<file path="src/rtl/cpu_commit_monitor.sv">
`timescale 1ns/1ps
// Commit monitor: a shadow register file, a first-word-fall-through commit trace,
// saturating event counters and a stuck-PC halt detector, all on one clock.
module cpu_commit_monitor #(
  parameter int TRACE_DEPTH = 8,
  parameter int HALT_CYCLES = 16
) (
  input  logic        clk,
  input  logic        rst,
  input  logic        commit_valid,
  input  logic [4:0]  commit_rd,
  input  logic [31:0] commit_wdata,
  input  logic [1:0]  mon_forwardA,
  input  logic [1:0]  mon_forwardB,
  input  logic        mon_stall,
  input  logic        mon_branch_taken,
  input  logic [31:0] mon_pc,
  input  logic [4:0]  rf_raddr,
  output logic [31:0] rf_rdata,
  output logic        trace_valid,
  input  logic        trace_ready,
  output logic [4:0]  trace_rd,
  output logic [31:0] trace_wdata,
  output logic        trace_overflow,
  output logic [31:0] cnt_commit,
  output logic [31:0] cnt_stall,
  output logic [31:0] cnt_branch,
  output logic [31:0] cnt_fwd,
  output logic        halted
);

  localparam int PTR_W  = (TRACE_DEPTH > 1) ? $clog2(TRACE_DEPTH) : 1;
  localparam int CNT_W  = PTR_W + 1;
  localparam int IDLE_W = $clog2(HALT_CYCLES + 1);
  localparam logic [CNT_W-1:0]  FIFO_FULL = CNT_W'(TRACE_DEPTH);
  localparam logic [IDLE_W-1:0] IDLE_MAX  = IDLE_W'(HALT_CYCLES);

  typedef struct packed {
    logic [4:0]  rd;
    logic [31:0] wdata;
  } trace_entry_t;

  function automatic logic [31:0] sat_inc(input logic [31:0] value, input logic en);
    return (en && (value != 32'hFFFF_FFFF)) ? value + 32'd1 : value;
  endfunction

  // ---------------------------------------------------------------------------
  // Shadow register file
  // ---------------------------------------------------------------------------
  logic [31:0] rf_q [32];
  logic        push;

  assign push = commit_valid && (commit_rd != 5'd0);

  always_ff @(posedge clk) begin
    // NOTE: this array is reset entry by entry because software expects a clean
    // architectural state; that keeps it in flops. Storage that is qualified by
    // a pointer/count (the trace FIFO below) is deliberately left unreset.
    if (rst) begin
      for (int i = 0; i < 32; i++) rf_q[i] <= '0;
    end else if (push) begin
      rf_q[commit_rd] <= commit_wdata;
    end
  end

  assign rf_rdata = (rf_raddr == 5'd0) ? 32'd0 : rf_q[rf_raddr];

  // ---------------------------------------------------------------------------
  // Commit trace FIFO (first-word-fall-through)
  // ---------------------------------------------------------------------------
  trace_entry_t     fifo_q [TRACE_DEPTH];
  logic [PTR_W-1:0] wr_ptr_q, rd_ptr_q;
  logic [CNT_W-1:0] count_q;
  logic             full, pop, push_ok, drop;

  assign full        = (count_q == FIFO_FULL);
  assign trace_valid = (count_q != '0);
  assign pop         = trace_valid && trace_ready;
  // A pop in the same cycle frees the slot, so a full FIFO still accepts.
  assign push_ok     = push && (!full || pop);
  assign drop        = push && full && !pop;

  assign trace_rd    = fifo_q[rd_ptr_q].rd;
  assign trace_wdata = fifo_q[rd_ptr_q].wdata;

  always_ff @(posedge clk) begin
    if (!rst && push_ok) fifo_q[wr_ptr_q] <= '{rd: commit_rd, wdata: commit_wdata};
  end

  always_ff @(posedge clk) begin
    // NOTE: sequential state uses non-blocking assignments so every register
    // updates from pre-edge values regardless of statement order.
    if (rst) begin
      wr_ptr_q       <= '0;
      rd_ptr_q       <= '0;
      count_q        <= '0;
      trace_overflow <= 1'b0;
    end else begin
      if (push_ok) wr_ptr_q <= wr_ptr_q + 1'b1;
      if (pop)     rd_ptr_q <= rd_ptr_q + 1'b1;
      case ({push_ok, pop})
        2'b10:   count_q <= count_q + 1'b1;
        2'b01:   count_q <= count_q - 1'b1;
        default: count_q <= count_q;
      endcase
      if (drop) trace_overflow <= 1'b1;
    end
  end

  // ---------------------------------------------------------------------------
  // Saturating event counters
  // ---------------------------------------------------------------------------
  logic [31:0] commit_nxt, stall_nxt, branch_nxt, fwd_nxt;
  logic        fwd_evt;

  assign fwd_evt    = (mon_forwardA != 2'd0) || (mon_forwardB != 2'd0);
  assign commit_nxt = sat_inc(cnt_commit, commit_valid);
  assign stall_nxt  = sat_inc(cnt_stall, mon_stall);
  assign branch_nxt = sat_inc(cnt_branch, mon_branch_taken);
  assign fwd_nxt    = sat_inc(cnt_fwd, fwd_evt);

  always_ff @(posedge clk) begin
    if (rst) begin
      cnt_commit <= '0;
      cnt_stall  <= '0;
      cnt_branch <= '0;
      cnt_fwd    <= '0;
    end else begin
      cnt_commit <= commit_nxt;
      cnt_stall  <= stall_nxt;
      cnt_branch <= branch_nxt;
      cnt_fwd    <= fwd_nxt;
    end
  end

  // ---------------------------------------------------------------------------
  // Halt detector: HALT_CYCLES consecutive unstalled cycles at the same PC
  // ---------------------------------------------------------------------------
  logic [31:0]       prev_pc_q;
  logic              pc_seen_q;
  logic [IDLE_W-1:0] idle_q, idle_nxt;
  logic              qualify;

  assign qualify = pc_seen_q && (mon_pc == prev_pc_q) && !mon_stall;

  always_comb begin
    // NOTE: default assigned first so no path leaves idle_nxt unassigned,
    // which would otherwise infer a latch.
    idle_nxt = '0;
    if (qualify) idle_nxt = (idle_q == IDLE_MAX) ? idle_q : idle_q + 1'b1;
  end

  always_ff @(posedge clk) begin
    if (rst) begin
      prev_pc_q <= '0;
      pc_seen_q <= 1'b0;
      idle_q    <= '0;
      halted    <= 1'b0;
    end else begin
      prev_pc_q <= mon_pc;
      pc_seen_q <= 1'b1;
      idle_q    <= idle_nxt;
      if (qualify && (idle_nxt == IDLE_MAX)) halted <= 1'b1;
    end
  end

endmodule
</file>
<file path="config.mk">
export PLATFORM = ihp-sg13g2
export DESIGN_NAME = cpu_commit_monitor
export DESIGN_NICKNAME = d
export VERILOG_FILES = /design/src/rtl/cpu_commit_monitor.sv
export SDC_FILE = /design/constraint.sdc
export NUM_CORES = 2
export LEC_CHECK = 0
export ABC_AREA = 1
export BUFFER_PORTS_ARGS = -buffer_cell sg13g2_buf_2
export CAP_MARGIN = 40
export CORE_ASPECT_RATIO = 1.2
export CORE_MARGIN = 20
export CORE_UTILIZATION = 44
export CTS_CLUSTER_SIZE = 8
export DETAILED_ROUTE_END_ITERATION = 7
export RECOVER_POWER = 100
export SLEW_MARGIN = 0
export SYNTH_ARGS = -nofsm -noshare
export SYNTH_HDL_FRONTEND = slang
export SYNTH_SLANG_ARGS = --single-unit
</file>
<file path="constraint.sdc">
create_clock -name clk -period 3.17 [get_ports clk]
set_input_delay 0.1585 -clock clk [delete_from_list [all_inputs] [get_ports clk]]
set_output_delay 0.1585 -clock clk [all_outputs]
set_load 0.05 [all_outputs]
</file>
<file path="ihp-sg13g2_excerpts/config.mk">
# From ihp-sg13g2/config.mk (excerpt)
# The design's config.mk overrides what is set with ?=.
export DONT_USE_CELLS += \
sg13g2_lgcp_1 \
sg13g2_sighold \
sg13g2_slgcp_1 \
sg13g2_dfrbp_2
export IO_PLACER_V ?= Metal2
export IO_PLACER_H ?= Metal3
export CORE_MARGIN ?= 17.5
export PLACE_DENSITY ?= 0.65
export MIN_ROUTING_LAYER    ?= Metal2
export MAX_ROUTING_LAYER    ?= Metal5
</file>
<file path="ihp-sg13g2_excerpts/tech.lef">
# From ihp-sg13g2/lef/sg13g2_tech.lef (excerpt)
LAYER Metal1
  TYPE ROUTING ;
  DIRECTION HORIZONTAL ;
  PITCH 0.42 ;
  WIDTH 0.16 ;
END Metal1
LAYER Metal2
  TYPE ROUTING ;
  DIRECTION VERTICAL ;
  PITCH 0.48 ;
  WIDTH 0.20 ;
END Metal2
LAYER Metal3
  TYPE ROUTING ;
  DIRECTION HORIZONTAL ;
  PITCH 0.42 ;
  WIDTH 0.20 ;
END Metal3
LAYER Metal4
  TYPE ROUTING ;
  DIRECTION VERTICAL ;
  PITCH 0.48 ;
  WIDTH 0.20 ;
END Metal4
LAYER Metal5
  TYPE ROUTING ;
  DIRECTION HORIZONTAL ;
  PITCH 0.42 ;
  WIDTH 0.20 ;
END Metal5
# From ihp-sg13g2/lef/sg13g2_stdcell.lef (excerpt)
SITE CoreSite
  CLASS CORE ;
  SIZE 0.48 BY 3.78 ;
END CoreSite
</file>
<file path="ihp-sg13g2_excerpts/setRC.tcl">
# From ihp-sg13g2/setRC.tcl (excerpt)
# kohm/um and pF/um, for estimates until the routed wires are extracted.
set_layer_rc -layer Metal2 -resistance 2.53519E-03 -capacitance 1.69121E-04
set_layer_rc -layer Metal3 -resistance 1.54329E-03 -capacitance 1.82832E-04
set_layer_rc -layer Metal4 -resistance 6.31424E-04 -capacitance 1.66454E-04
set_layer_rc -layer Metal5 -resistance 6.84051E-04 -capacitance 8.57431E-05
set_wire_rc -signal -resistance 2.07259E-03 -capacitance 1.73072E-04
set_wire_rc -clock -resistance 2.48603E-03 -capacitance 1.44812E-04
</file>
<file path="ihp-sg13g2_excerpts/cells.lib">
/* Excerpt of the cell library that the flow read, with its values unchanged. Cells: for some kinds
   of gate, the type with the most instances after synthesis. Some cells of the worst setup path
   after synthesis are included. Some of that path's arcs have their delay table, with only the
   index points near the path's slews and loads. Other cells, attributes and tables are omitted. */
/* ihp-sg13g2/lib/sg13g2_stdcell_typ_1p20V_25C.lib */
library (sg13g2_stdcell_typ_1p20V_25C) {
  delay_model : table_lookup;
  capacitive_load_unit (1,pf);
  leakage_power_unit : "1pW";
  time_unit : "1ns";
  voltage_unit : "1V";
  nom_temperature : 25;
  nom_voltage : 1.2;
  operating_conditions (sg13g2_stdcell_typ_1p20V_25C) {
    process : 1;
    temperature : 25;
    voltage : 1.2;
  }
  lu_table_template (TIMING_DELAY_7x7ds1) {
    variable_1 : input_net_transition;
    variable_2 : total_output_net_capacitance;
  }
  cell (sg13g2_a21oi_2) {
    area : 14.5152;
    pin (Y) {
      direction : "output";
      function : "!((A1*A2)+B1)";
      timing () {
        related_pin : "A1";
        timing_sense : negative_unate;
        timing_type : combinational;
        cell_rise (TIMING_DELAY_7x7ds1) {
          index_1 ("0.0186, 0.0966");
          index_2 ("0.001, 0.0468, 0.078");
          values ( \
            "0.0426892, 0.17852, 0.269002", \
            "0.0672979, 0.210893, 0.301835" \
          );
        }
      }
    }
    pin (A1) {
      direction : "input";
      capacitance : 0.00581304;
      rise_capacitance : 0.00575811;
      fall_capacitance : 0.00586796;
    }
    pin (A2) {
      direction : "input";
      capacitance : 0.00608028;
      rise_capacitance : 0.00617136;
      fall_capacitance : 0.0059892;
    }
    pin (B1) {
      direction : "input";
      capacitance : 0.00564011;
      rise_capacitance : 0.00578165;
      fall_capacitance : 0.00549856;
    }
  }
  cell (sg13g2_buf_1) {
    area : 7.2576;
    cell_leakage_power : 110.317;
    pin (X) {
      direction : "output";
      function : "A";
    }
    pin (A) {
      direction : "input";
      capacitance : 0.00226339;
      rise_capacitance : 0.00229273;
      fall_capacitance : 0.00223405;
    }
  }
  cell (sg13g2_buf_16) {
    area : 45.36;
    pin (X) {
      direction : "output";
      function : "A";
      timing () {
        related_pin : "A";
        timing_sense : positive_unate;
        timing_type : combinational;
        cell_rise (TIMING_DELAY_7x7ds1) {
          index_1 ("0.0186, 0.0966");
          index_2 ("0.001, 0.3744");
          values ( \
            "0.0559696, 0.129942", \
            "0.09361, 0.168776" \
          );
        }
      }
    }
    pin (A) {
      direction : "input";
      capacitance : 0.0170499;
      rise_capacitance : 0.0173358;
      fall_capacitance : 0.016764;
    }
  }
  cell (sg13g2_dfrbpq_1) {
    area : 48.9888;
    cell_leakage_power : 510.516;
    pin (Q) {
      direction : "output";
      function : "IQ";
      timing () {
        related_pin : "CLK";
        timing_sense : non_unate;
        timing_type : rising_edge;
        cell_rise (TIMING_DELAY_7x7ds1) {
          index_1 ("0.0186, 0.0966, 0.174");
          index_2 ("0.039, 0.0648");
          values ( \
            "0.264872, 0.336742", \
            "0.303134, 0.374646", \
            "0.328671, 0.400172" \
          );
        }
      }
    }
    pin (CLK) {
      direction : "input";
      capacitance : 0.00276968;
      rise_capacitance : 0.00296935;
      fall_capacitance : 0.00253673;
    }
    pin (D) {
      direction : "input";
      capacitance : 0.00141962;
      rise_capacitance : 0.00140953;
      fall_capacitance : 0.00142972;
    }
    pin (RESET_B) {
      direction : "input";
      capacitance : 0.00508666;
      rise_capacitance : 0.00509659;
      fall_capacitance : 0.00507838;
    }
    ff (IQ,IQN) {
      clear : "RESET_B'";
      clocked_on : "CLK";
      next_state : "D";
    }
  }
  cell (sg13g2_inv_1) {
    area : 5.4432;
    cell_leakage_power : 63.0032;
    pin (Y) {
      direction : "output";
      function : "!(A)";
    }
    pin (A) {
      direction : "input";
      capacitance : 0.00286745;
      rise_capacitance : 0.0029192;
      fall_capacitance : 0.00281571;
    }
  }
  cell (sg13g2_nand2_1) {
    area : 7.2576;
    cell_leakage_power : 81.2456;
    pin (Y) {
      direction : "output";
      function : "!(A*B)";
    }
    pin (A) {
      direction : "input";
      capacitance : 0.00288593;
      rise_capacitance : 0.00292764;
      fall_capacitance : 0.00284422;
    }
    pin (B) {
      direction : "input";
      capacitance : 0.00297812;
      rise_capacitance : 0.00309603;
      fall_capacitance : 0.0028602;
    }
  }
  cell (sg13g2_nand2_2) {
    area : 10.8864;
    pin (Y) {
      direction : "output";
      function : "!(A*B)";
      timing () {
        related_pin : "A";
        timing_sense : negative_unate;
        timing_type : combinational;
        cell_rise (TIMING_DELAY_7x7ds1) {
          index_1 ("0.0186, 0.0966");
          index_2 ("0.001, 0.0468");
          values ( \
            "0.0204448, 0.0866931", \
            "0.0389719, 0.129352" \
          );
        }
        cell_fall (TIMING_DELAY_7x7ds1) {
          index_1 ("0.0186, 0.0966");
          index_2 ("0.001, 0.0468");
          values ( \
            "0.027759, 0.128487", \
            "0.0486642, 0.169885" \
          );
        }
      }
    }
    pin (A) {
      direction : "input";
      capacitance : 0.00559162;
      rise_capacitance : 0.00568422;
      fall_capacitance : 0.00549903;
    }
    pin (B) {
      direction : "input";
      capacitance : 0.00571313;
      rise_capacitance : 0.00595231;
      fall_capacitance : 0.00547395;
    }
  }
  cell (sg13g2_nand3_1) {
    area : 9.072;
    pin (Y) {
      direction : "output";
      function : "!(A*B*C)";
      timing () {
        related_pin : "A";
        timing_sense : negative_unate;
        timing_type : combinational;
        cell_fall (TIMING_DELAY_7x7ds1) {
          index_1 ("0.0186, 0.0966, 0.174");
          index_2 ("0.001, 0.0234");
          values ( \
            "0.0439296, 0.180243", \
            "0.0694206, 0.217081", \
            "0.0856332, 0.252329" \
          );
        }
      }
    }
    pin (A) {
      direction : "input";
      capacitance : 0.00287977;
      rise_capacitance : 0.00291574;
      fall_capacitance : 0.0028438;
    }
    pin (B) {
      direction : "input";
      capacitance : 0.00300949;
      rise_capacitance : 0.00311491;
      fall_capacitance : 0.00290407;
    }
    pin (C) {
      direction : "input";
      capacitance : 0.00297917;
      rise_capacitance : 0.00310025;
      fall_capacitance : 0.00285809;
    }
  }
  cell (sg13g2_nor3_2) {
    area : 16.3296;
    pin (Y) {
      direction : "output";
      function : "!(A+B+C)";
      timing () {
        related_pin : "C";
        timing_sense : negative_unate;
        timing_type : combinational;
        cell_rise (TIMING_DELAY_7x7ds1) {
          index_1 ("0.0186, 0.0966, 0.174, 0.3294");
          index_2 ("0.001, 0.0468");
          values ( \
            "0.0462979, 0.253526", \
            "0.0695274, 0.282839", \
            "0.0837911, 0.313448", \
            "0.103388, 0.372808" \
          );
        }
      }
    }
    pin (A) {
      direction : "input";
      capacitance : 0.00575969;
      rise_capacitance : 0.00569391;
      fall_capacitance : 0.00582547;
    }
    pin (B) {
      direction : "input";
      capacitance : 0.0057518;
      rise_capacitance : 0.00575015;
      fall_capacitance : 0.00575344;
    }
    pin (C) {
      direction : "input";
      capacitance : 0.00557185;
      rise_capacitance : 0.00574315;
      fall_capacitance : 0.00540054;
    }
  }
  cell (sg13g2_o21ai_1) {
    area : 9.072;
    cell_leakage_power : 126.64;
    pin (Y) {
      direction : "output";
      function : "!((A1+A2)*B1)";
    }
    pin (A1) {
      direction : "input";
      capacitance : 0.00337155;
      rise_capacitance : 0.00346418;
      fall_capacitance : 0.00327892;
    }
    pin (A2) {
      direction : "input";
      capacitance : 0.0033406;
      rise_capacitance : 0.00352754;
      fall_capacitance : 0.00315366;
    }
    pin (B1) {
      direction : "input";
      capacitance : 0.00320963;
      rise_capacitance : 0.00329962;
      fall_capacitance : 0.00311964;
    }
  }
}
</file>
# == Word level (Yosys, flattened, before mapping) ==
# Memory sizes are Yosys's and may differ from the RTL's. A register that Yosys moved wholly into a read port is not among the register bits.
# Cells that the tools add are included.
# word_totals
inputBits,84
latch_bits,0
register_bits,178
output_inout_bits,200
n_memories,2
mem_bits_rw,1320
romBits,0
# classes
reduce_logical,26
n_div,0
muxes,17
multipliers,0
n_shift,0
eq_ne,10
bitwise_logic,0
addsub,9
n_lt_le_gt_ge,0
# mem_list
memory,depth,width,rd,rd_clocked_by_memory_dff,wr,line_no,rtl
rf_q,32,32,1,0,32,50,logic [31:0] rf_q [32];
fifo_q,8,37,1,1,1,71,trace_entry_t fifo_q [TRACE_DEPTH];
# op_table
op,count
32-bit by 1-bit adder with 32-bit output (second input constant),4
32-bit != test (second input constant),4
32-bit 2-to-1 mux,2
32-bit equality test,1
32-bit OR reduction,1
5-bit 2-to-1 mux,3
1-bit logical AND,13
5-bit equality test (second input constant),2
1-bit 2-to-1 mux,9
4-bit case mux with 2 select lines,1
3-bit by 1-bit adder with 3-bit output (second input constant),2
3-bit 2-to-1 mux,2
2-bit nonzero test,3
5-bit by 1-bit adder with 5-bit output (second input constant),1
5-bit logical NOT,1
5-bit nonzero test,1
4-bit by 1-bit adder with 4-bit output (second input constant),1
4-bit equality test (second input constant),1
1-bit logical NOT,4
4-bit nonzero test,1
4-bit by 1-bit subtractor with 4-bit output (second input constant),1
2-bit by 1-bit equality test with 1-bit output (second input constant),1
2-bit equality test (second input constant),1
1-bit logical OR,2

# == Depth between registers and ports, before layout ==
# logic_depth
word_depth,7
mapped_depth,24
mapped_depth_nobuf,21

# == Least setup slack after synthesis ==
# Ideal clock, no wire load.
# synth_timing
kind,flip-flop to flip-flop
start,register cnt_stall[2]
end,register cnt_stall[25]
n_path_buf,5
t_required_ns,3.045
path_stages_with_launch,20
path_slack_ns,0.793
arrival_ns,2.252
path_cell_list,dfrbpq_1 > nand3_1 > nor3_2 > nand3_1 > buf_4 > nor3_2 > nand4_1 > nor3_2 > nand4_1 > buf_2 > nor3_2 > nand4_1 > nor3_2 > nand3_1 > buf_4 > nand2_2 > buf_8 > buf_16 > nand2_2 > a21oi_2
# synth_via
elab_chain_cells,2
word_cells_on_any_way,3
# synth_rtl
item,line_no,rtl
from (decl),26,"output logic [31:0] cnt_stall,"
from (signal assigned),130,cnt_stall <= stall_nxt;
"parallel branches: the longest is 2 deep, another holds 32-bit by 1-bit adder with 32-bit output",-,
# Several ways; the timed one is not identified.
# A chain may end at the register's enable or synchronous reset.

# == Worst setup path after layout ==
# layout_timing
start,register cnt_branch[0]
end,register cnt_branch[3]
# layout_via
elab_chain_cells,2
word_cells_on_any_way,3
# layout_rtl
item,line_no,rtl
from (decl),27,"output logic [31:0] cnt_branch,"
from (signal assigned),131,cnt_branch <= branch_nxt;
"parallel branches: the longest is 2 deep, another holds 32-bit by 1-bit adder with 32-bit output",-,
# Several ways; the timed one is not identified.

# == Use of the excerpt's cells after synthesis ==
# synth_cell_usage
lib_cell,count,total_area_um2
o21ai_1,1927,17481.7
nand2_1,1654,12004.1
dfrbpq_1,1469,71964.5
inv_1,1151,6265.1
buf_1,757,5494.0
nand3_1,115,1043.3
nor3_2,21,342.9
nand2_2,12,130.6
a21oi_2,5,72.6
buf_16,1,45.4
other types (26),1509,14705.1
total,8621,129549.3

# == Slew, load and delay along the worst setup path after synthesis ==
# Ideal clock, no wire load.
# synth_launch
kind,flip-flop to flip-flop
launch_clock_arrival_ns,0.0000
# synth_path_arcs
lib_cell,arc,edge_in_out,input_transition_ns,fanout,load_pF,arc_delay_ns
dfrbpq_1,CLK to Q,rise to rise,0.0000,4,0.0592,0.3120
nand3_1,C to Y,rise to fall,0.2464,3,0.0133,0.1990
nor3_2,C to Y,fall to rise,0.1647,3,0.0084,0.1191
nand3_1,A to Y,rise to fall,0.1095,1,0.0036,0.0893
buf_4,A to X,fall to fall,0.0848,4,0.0165,0.1051
nor3_2,C to Y,fall to rise,0.0298,4,0.0133,0.1056
nand4_1,A to Y,rise to fall,0.1229,2,0.0082,0.1514
nor3_2,C to Y,fall to rise,0.1385,3,0.0084,0.1130
nand4_1,A to Y,rise to fall,0.1053,1,0.0026,0.0986
buf_2,A to X,fall to fall,0.0975,3,0.0127,0.1136
nor3_2,C to Y,fall to rise,0.0350,4,0.0167,0.1228
nand4_1,A to Y,rise to fall,0.1432,1,0.0054,0.1327
nor3_2,C to Y,fall to rise,0.1146,3,0.0089,0.1104
nand3_1,A to Y,rise to fall,0.1051,1,0.0036,0.0882
buf_4,A to X,fall to fall,0.0830,5,0.0239,0.1094
nand2_2,A to Y,fall to rise,0.0349,1,0.0087,0.0363
buf_8,A to X,rise to rise,0.0382,10,0.0437,0.0821
buf_16,A to X,rise to rise,0.0358,10,0.0435,0.0727
nand2_2,A to Y,rise to fall,0.0255,1,0.0059,0.0405
a21oi_2,A1 to Y,fall to rise,0.0379,1,0.0014,0.0500
# synth_path_end
arrival_ns,2.2518
t_required_ns,3.0452
path_slack_ns,0.7934

==> flow_summary.ini <==
[worst_setup_path]
max_stage_delay_ns = 0.26
worstReg2RegStart = cnt_branch[0]$_SDFFE_PP0P_
worstSetupStartpointType = register
r2r_cells = 16
worst_ep_arrival_time_ns = 3.18
r2r_setup_slack_ns = 0.30
path_class = register to register
cp-end-kind = register
crit_chain = nand2_1 -> nor3_1 -> nand4_1 -> nor3_1 -> nand4_1 -> nor3_1 -> nand4_1 -> nor3_1 -> nand4_1 -> nor3_1 -> nand3_1 -> buf_1 -> buf_1 -> nand3_1 -> nand2_1 -> nor2b_1
cp_slowest_cell = nor3_1
cp.required_ns = 3.48
cp_max_fo = 8
r2r_end = cnt_branch[3]$_SDFFE_PP0P_
crit_path_frequent_cell = nor3_1

[floorplan]
rows = 156
io_pins = 284
core-area_sq_um = 292000
tap_cells = 0
start_util_pct = 44.4
die_h_um = 634
die-area_sq_um = 340000
die_w_um = 535

[drt]
firstDrtPassIters = 5
wl_metal3_um = 120000
ant_nets = 0
vias = 61404
wl_metal4_um = 11500
wl_metal2_um = 152000
drc = 0
wl_per_cell_um = 26.0
drt-total-wl_um = 284000
drt-vias-per-instance = 5.62
drtIter0Drc = 3520

[sta]
clock_skew_ns = 0.0109
hold_ws_ns = 0.128
rsz0062_at_grt = no
finalCritPeriodShare_pct = 90.6
tns_ns = 0
drv_fanout = 1
fin_crit_ns = 2.87
max_slew_margin_pct = 69.8
tightest_slew_ns = 0.757
hold_viol_final = 0
slew_viol_final = 0
finalSetupViolCount = 0
max_freq_mhz = 348

[pwr]
p_sw_share_pct = 17.8
combPwrFrac_pct = 7.0
p_total_w = 0.0464
clkPwrFrac_pct = 36.0
intPower_w = 0.0382
p_seq_share_pct = 56.9
p_per_area_nw_per_um2 = 298
leakagePower_nw = 9190
p_sw_w = 0.00826
ir_worst_vdd_uv = 8880

[cts]
postCtsResizedCells = 0
numCtsBuffers = 233
clkTransAtPathRegs_ns = 0.02
cts_tree = done
cts_buffer_depth = 4
clock_latency_ns = 0.44
htree_levels = 5
root_buffer = buf_16
cts_sinks = 1469

[global_routing]
grt_pass1_vias = 60831
antenna_found_initial = 1
grt_pass1_wl_um = 430000
gr-total-overflow = 0
grt_max_degree = 17
grt_usage_pct = 10.5

[cells_and_area]
fin_nets = 11007
final_area_sq_um = 156000
fill_cells = 16609
multiInputGateArea_sq_um = 45300
fin_cells = 10930
insertedDiodeCount = 0
drive_gt1_share_pct = 3.44
seqCellArea_sq_um = 72000
area_growth_pct = 20.4

[hold_path]
worstHoldPathType = primary input to register
hold_path_depth = 6
min_from = mon_forwardB[1]
whs_endpoint = cnt_fwd[18]$_SDFFE_PP0P_

[placed_design]
place_inst = 10608
placed_area_sq_um = 145000
dp_hpwl_um = 224000
portBuffers = 283
gp_congestion = 0.522

[status]
violations = fanout limit
status = finished, violations left

[synthesis]
synth_area_sq_um = 130000
yosysSeqAreaShare_pct = 55.5
avgSynthCellArea_sq_um = 15.0
synth_cell_type_count = 36
ys.warnings.count = 1
ys_seq_elements = 1469
synth_cells = 8621

[run]
cap_violations = 0
==> logic make-up after synthesis <==
kind of cell	after synthesis	synth area share, %
other	1	0.00560
buffers and inverters	1934	9.40
multiplexers	37	0.518
flip-flops	1469	55.5
AO/OA/AOI/OAI	2768	19.9
AND/OR/NAND/NOR	2373	14.2
XOR/XNOR	39	0.437
==> worst max-delay path by stage <==
stage / start / to / slack, ns / cells past startpoint
CTS: cnt_stall[2]$_SDFFE_PP0P_ / cnt_stall[17]$_SDFFE_PP0P_ / 0.26 / 17
global route: cnt_branch[0]$_SDFFE_PP0P_ / cnt_branch[1]$_SDFFE_PP0P_ / 0.02 / 16
global placement: cnt_commit[0]$_SDFFE_PP0P_ / cnt_commit[23]$_SDFFE_PP0P_ / 0.45 / 17
detailed placement: cnt_stall[2]$_SDFFE_PP0P_ / cnt_stall[17]$_SDFFE_PP0P_ / 0.29 / 17
finish: cnt_branch[0]$_SDFFE_PP0P_ / cnt_branch[3]$_SDFFE_PP0P_ / 0.30 / 16
floorplan: cnt_stall[2]$_SDFFE_PP0P_ / cnt_stall[25]$_SDFFE_PP0P_ / 0.79 / 19
==> power by group through the flow <==
stage	Combinational [W]	Clock [W]	Sequential [W]
after detailed placement	0.00324	0	0.0266
after CTS	0.00332	0.0169	0.0264
after global placement	0.00318	0	0.0266
final	0.00325	0.0167	0.0264
after floorplan	0.00218	0	0.0266
after global routing	0.00365	0.0175	0.0265
==> Yosys cell counts <==
cell / count / area share, %
buf_1: 757 / 4.2
inv_1: 1151 / 4.8
nor3_1: 78 / 0.55
o21ai_1: 1927 / 13
nand3_1: 115 / 0.81
or2_1: 2 / 0.014
nor2b_2: 2 / 0.020
xnor2_1: 31 / 0.35
tiehi: 1 / 0.0056
buf_8: 6 / 0.11
xor2_1: 8 / 0.090
buf_2: 7 / 0.049
a21oi_1: 594 / 4.2
nand2b_1: 77 / 0.54
nor3_2: 21 / 0.26
a22oi_1: 161 / 1.3
dfrbpq_1: 1469 / 56
mux2_1: 37 / 0.52
nor2_1: 263 / 1.5
nand4_1: 21 / 0.18
buf_4: 12 / 0.13
a21o_1: 65 / 0.64
and4_1: 1 / 0.011
nor2b_1: 54 / 0.38
nand2_2: 12 / 0.10
nand2b_2: 1 / 0.011
a221oi_1: 16 / 0.18
nand2_1: 1654 / 9.3
nor2_2: 8 / 0.067
buf_16: 1 / 0.035
nor4_1: 49 / 0.41
or3_1: 1 / 0.0098
and3_1: 4 / 0.039
and2_1: 8 / 0.056
nand3b_1: 2 / 0.020
a21oi_2: 5 / 0.056
==> critical path: cells and delay by family, from the launching register on <==
family / cells / cell delay, ns
AND/OR/NAND/NOR: 14 / 2.20
flip-flops: 1 / 0.20
buffers and inverters: 2 / 0.35
==> area by class of cell <==
cell class,instances,share of cell area [%]
multi-input cells,5217,29.0
tie cells,1469,6.83
clock buffers,242,7.02
repair buffers,1382,6.98
inverters,1151,4.02
flip-flops and latches,1469,46.1
==> layout by cell type, fill, tap and decap left out, drive strengths merged <==
cell / instances
inv: 1151
a22oi: 161
tiehi: 1469
xor2: 8
nor2: 271
nor2b: 56
nand2b: 78
and3: 4
nand2: 1666
or2: 2
nor4: 49
and4: 1
or3: 1
dfrbpq: 1469
nor3: 99
nand3b: 2
a221oi: 16
a21oi: 599
buf: 1552
dlygate4sd3: 72
nand3: 115
mux2: 37
o21ai: 1927
nand4: 21
and2: 8
a21o: 65
xnor2: 31
==> stage by stage <==
step | worst slack [ns] | util [%]
2_1_floorplan | 0.793 | -
3_3_place_gp | 0.455 | 49.5
3_5_place_dp | 0.291 | 49.5
4_1_cts | 0.257 | 53.7
5_1_grt | 0.0249 | 53.5
6_report | 0.298 | 53.5
==> layer usage <==
metal   track usage [%]  vias to the layer above  part of all wire (%)
Metal1                -                    32208                     -
Metal4            0.249                       11                   4.0
Metal5                0                        -                 0.050
Metal2             26.3                    27661                    54
Metal3             16.3                     1524                    42
==> repair_timing <==
item,in CTS,in global routing
endpoints found under the setup margin,0,5
setup buffers,0,8
hold buffers,72,0
endpoints found under the hold margin,263,0
==> registers in the layout, indices dropped and copies added (netlist names), named ones only <==
| signal | cells |
|---|---|
| rf_q | 992 |
| fifo_q | 296 |
| cnt_branch | 32 |
| cnt_commit | 32 |
| cnt_fwd | 32 |
| cnt_stall | 32 |
| prev_pc_q | 32 |
| idle_q | 5 |
| count_q | 4 |
| rd_ptr_q | 3 |
| wr_ptr_q | 3 |
| halted | 1 |
| pc_seen_q | 1 |
| trace_overflow | 1 |
(Power assumes the default switching activity.)
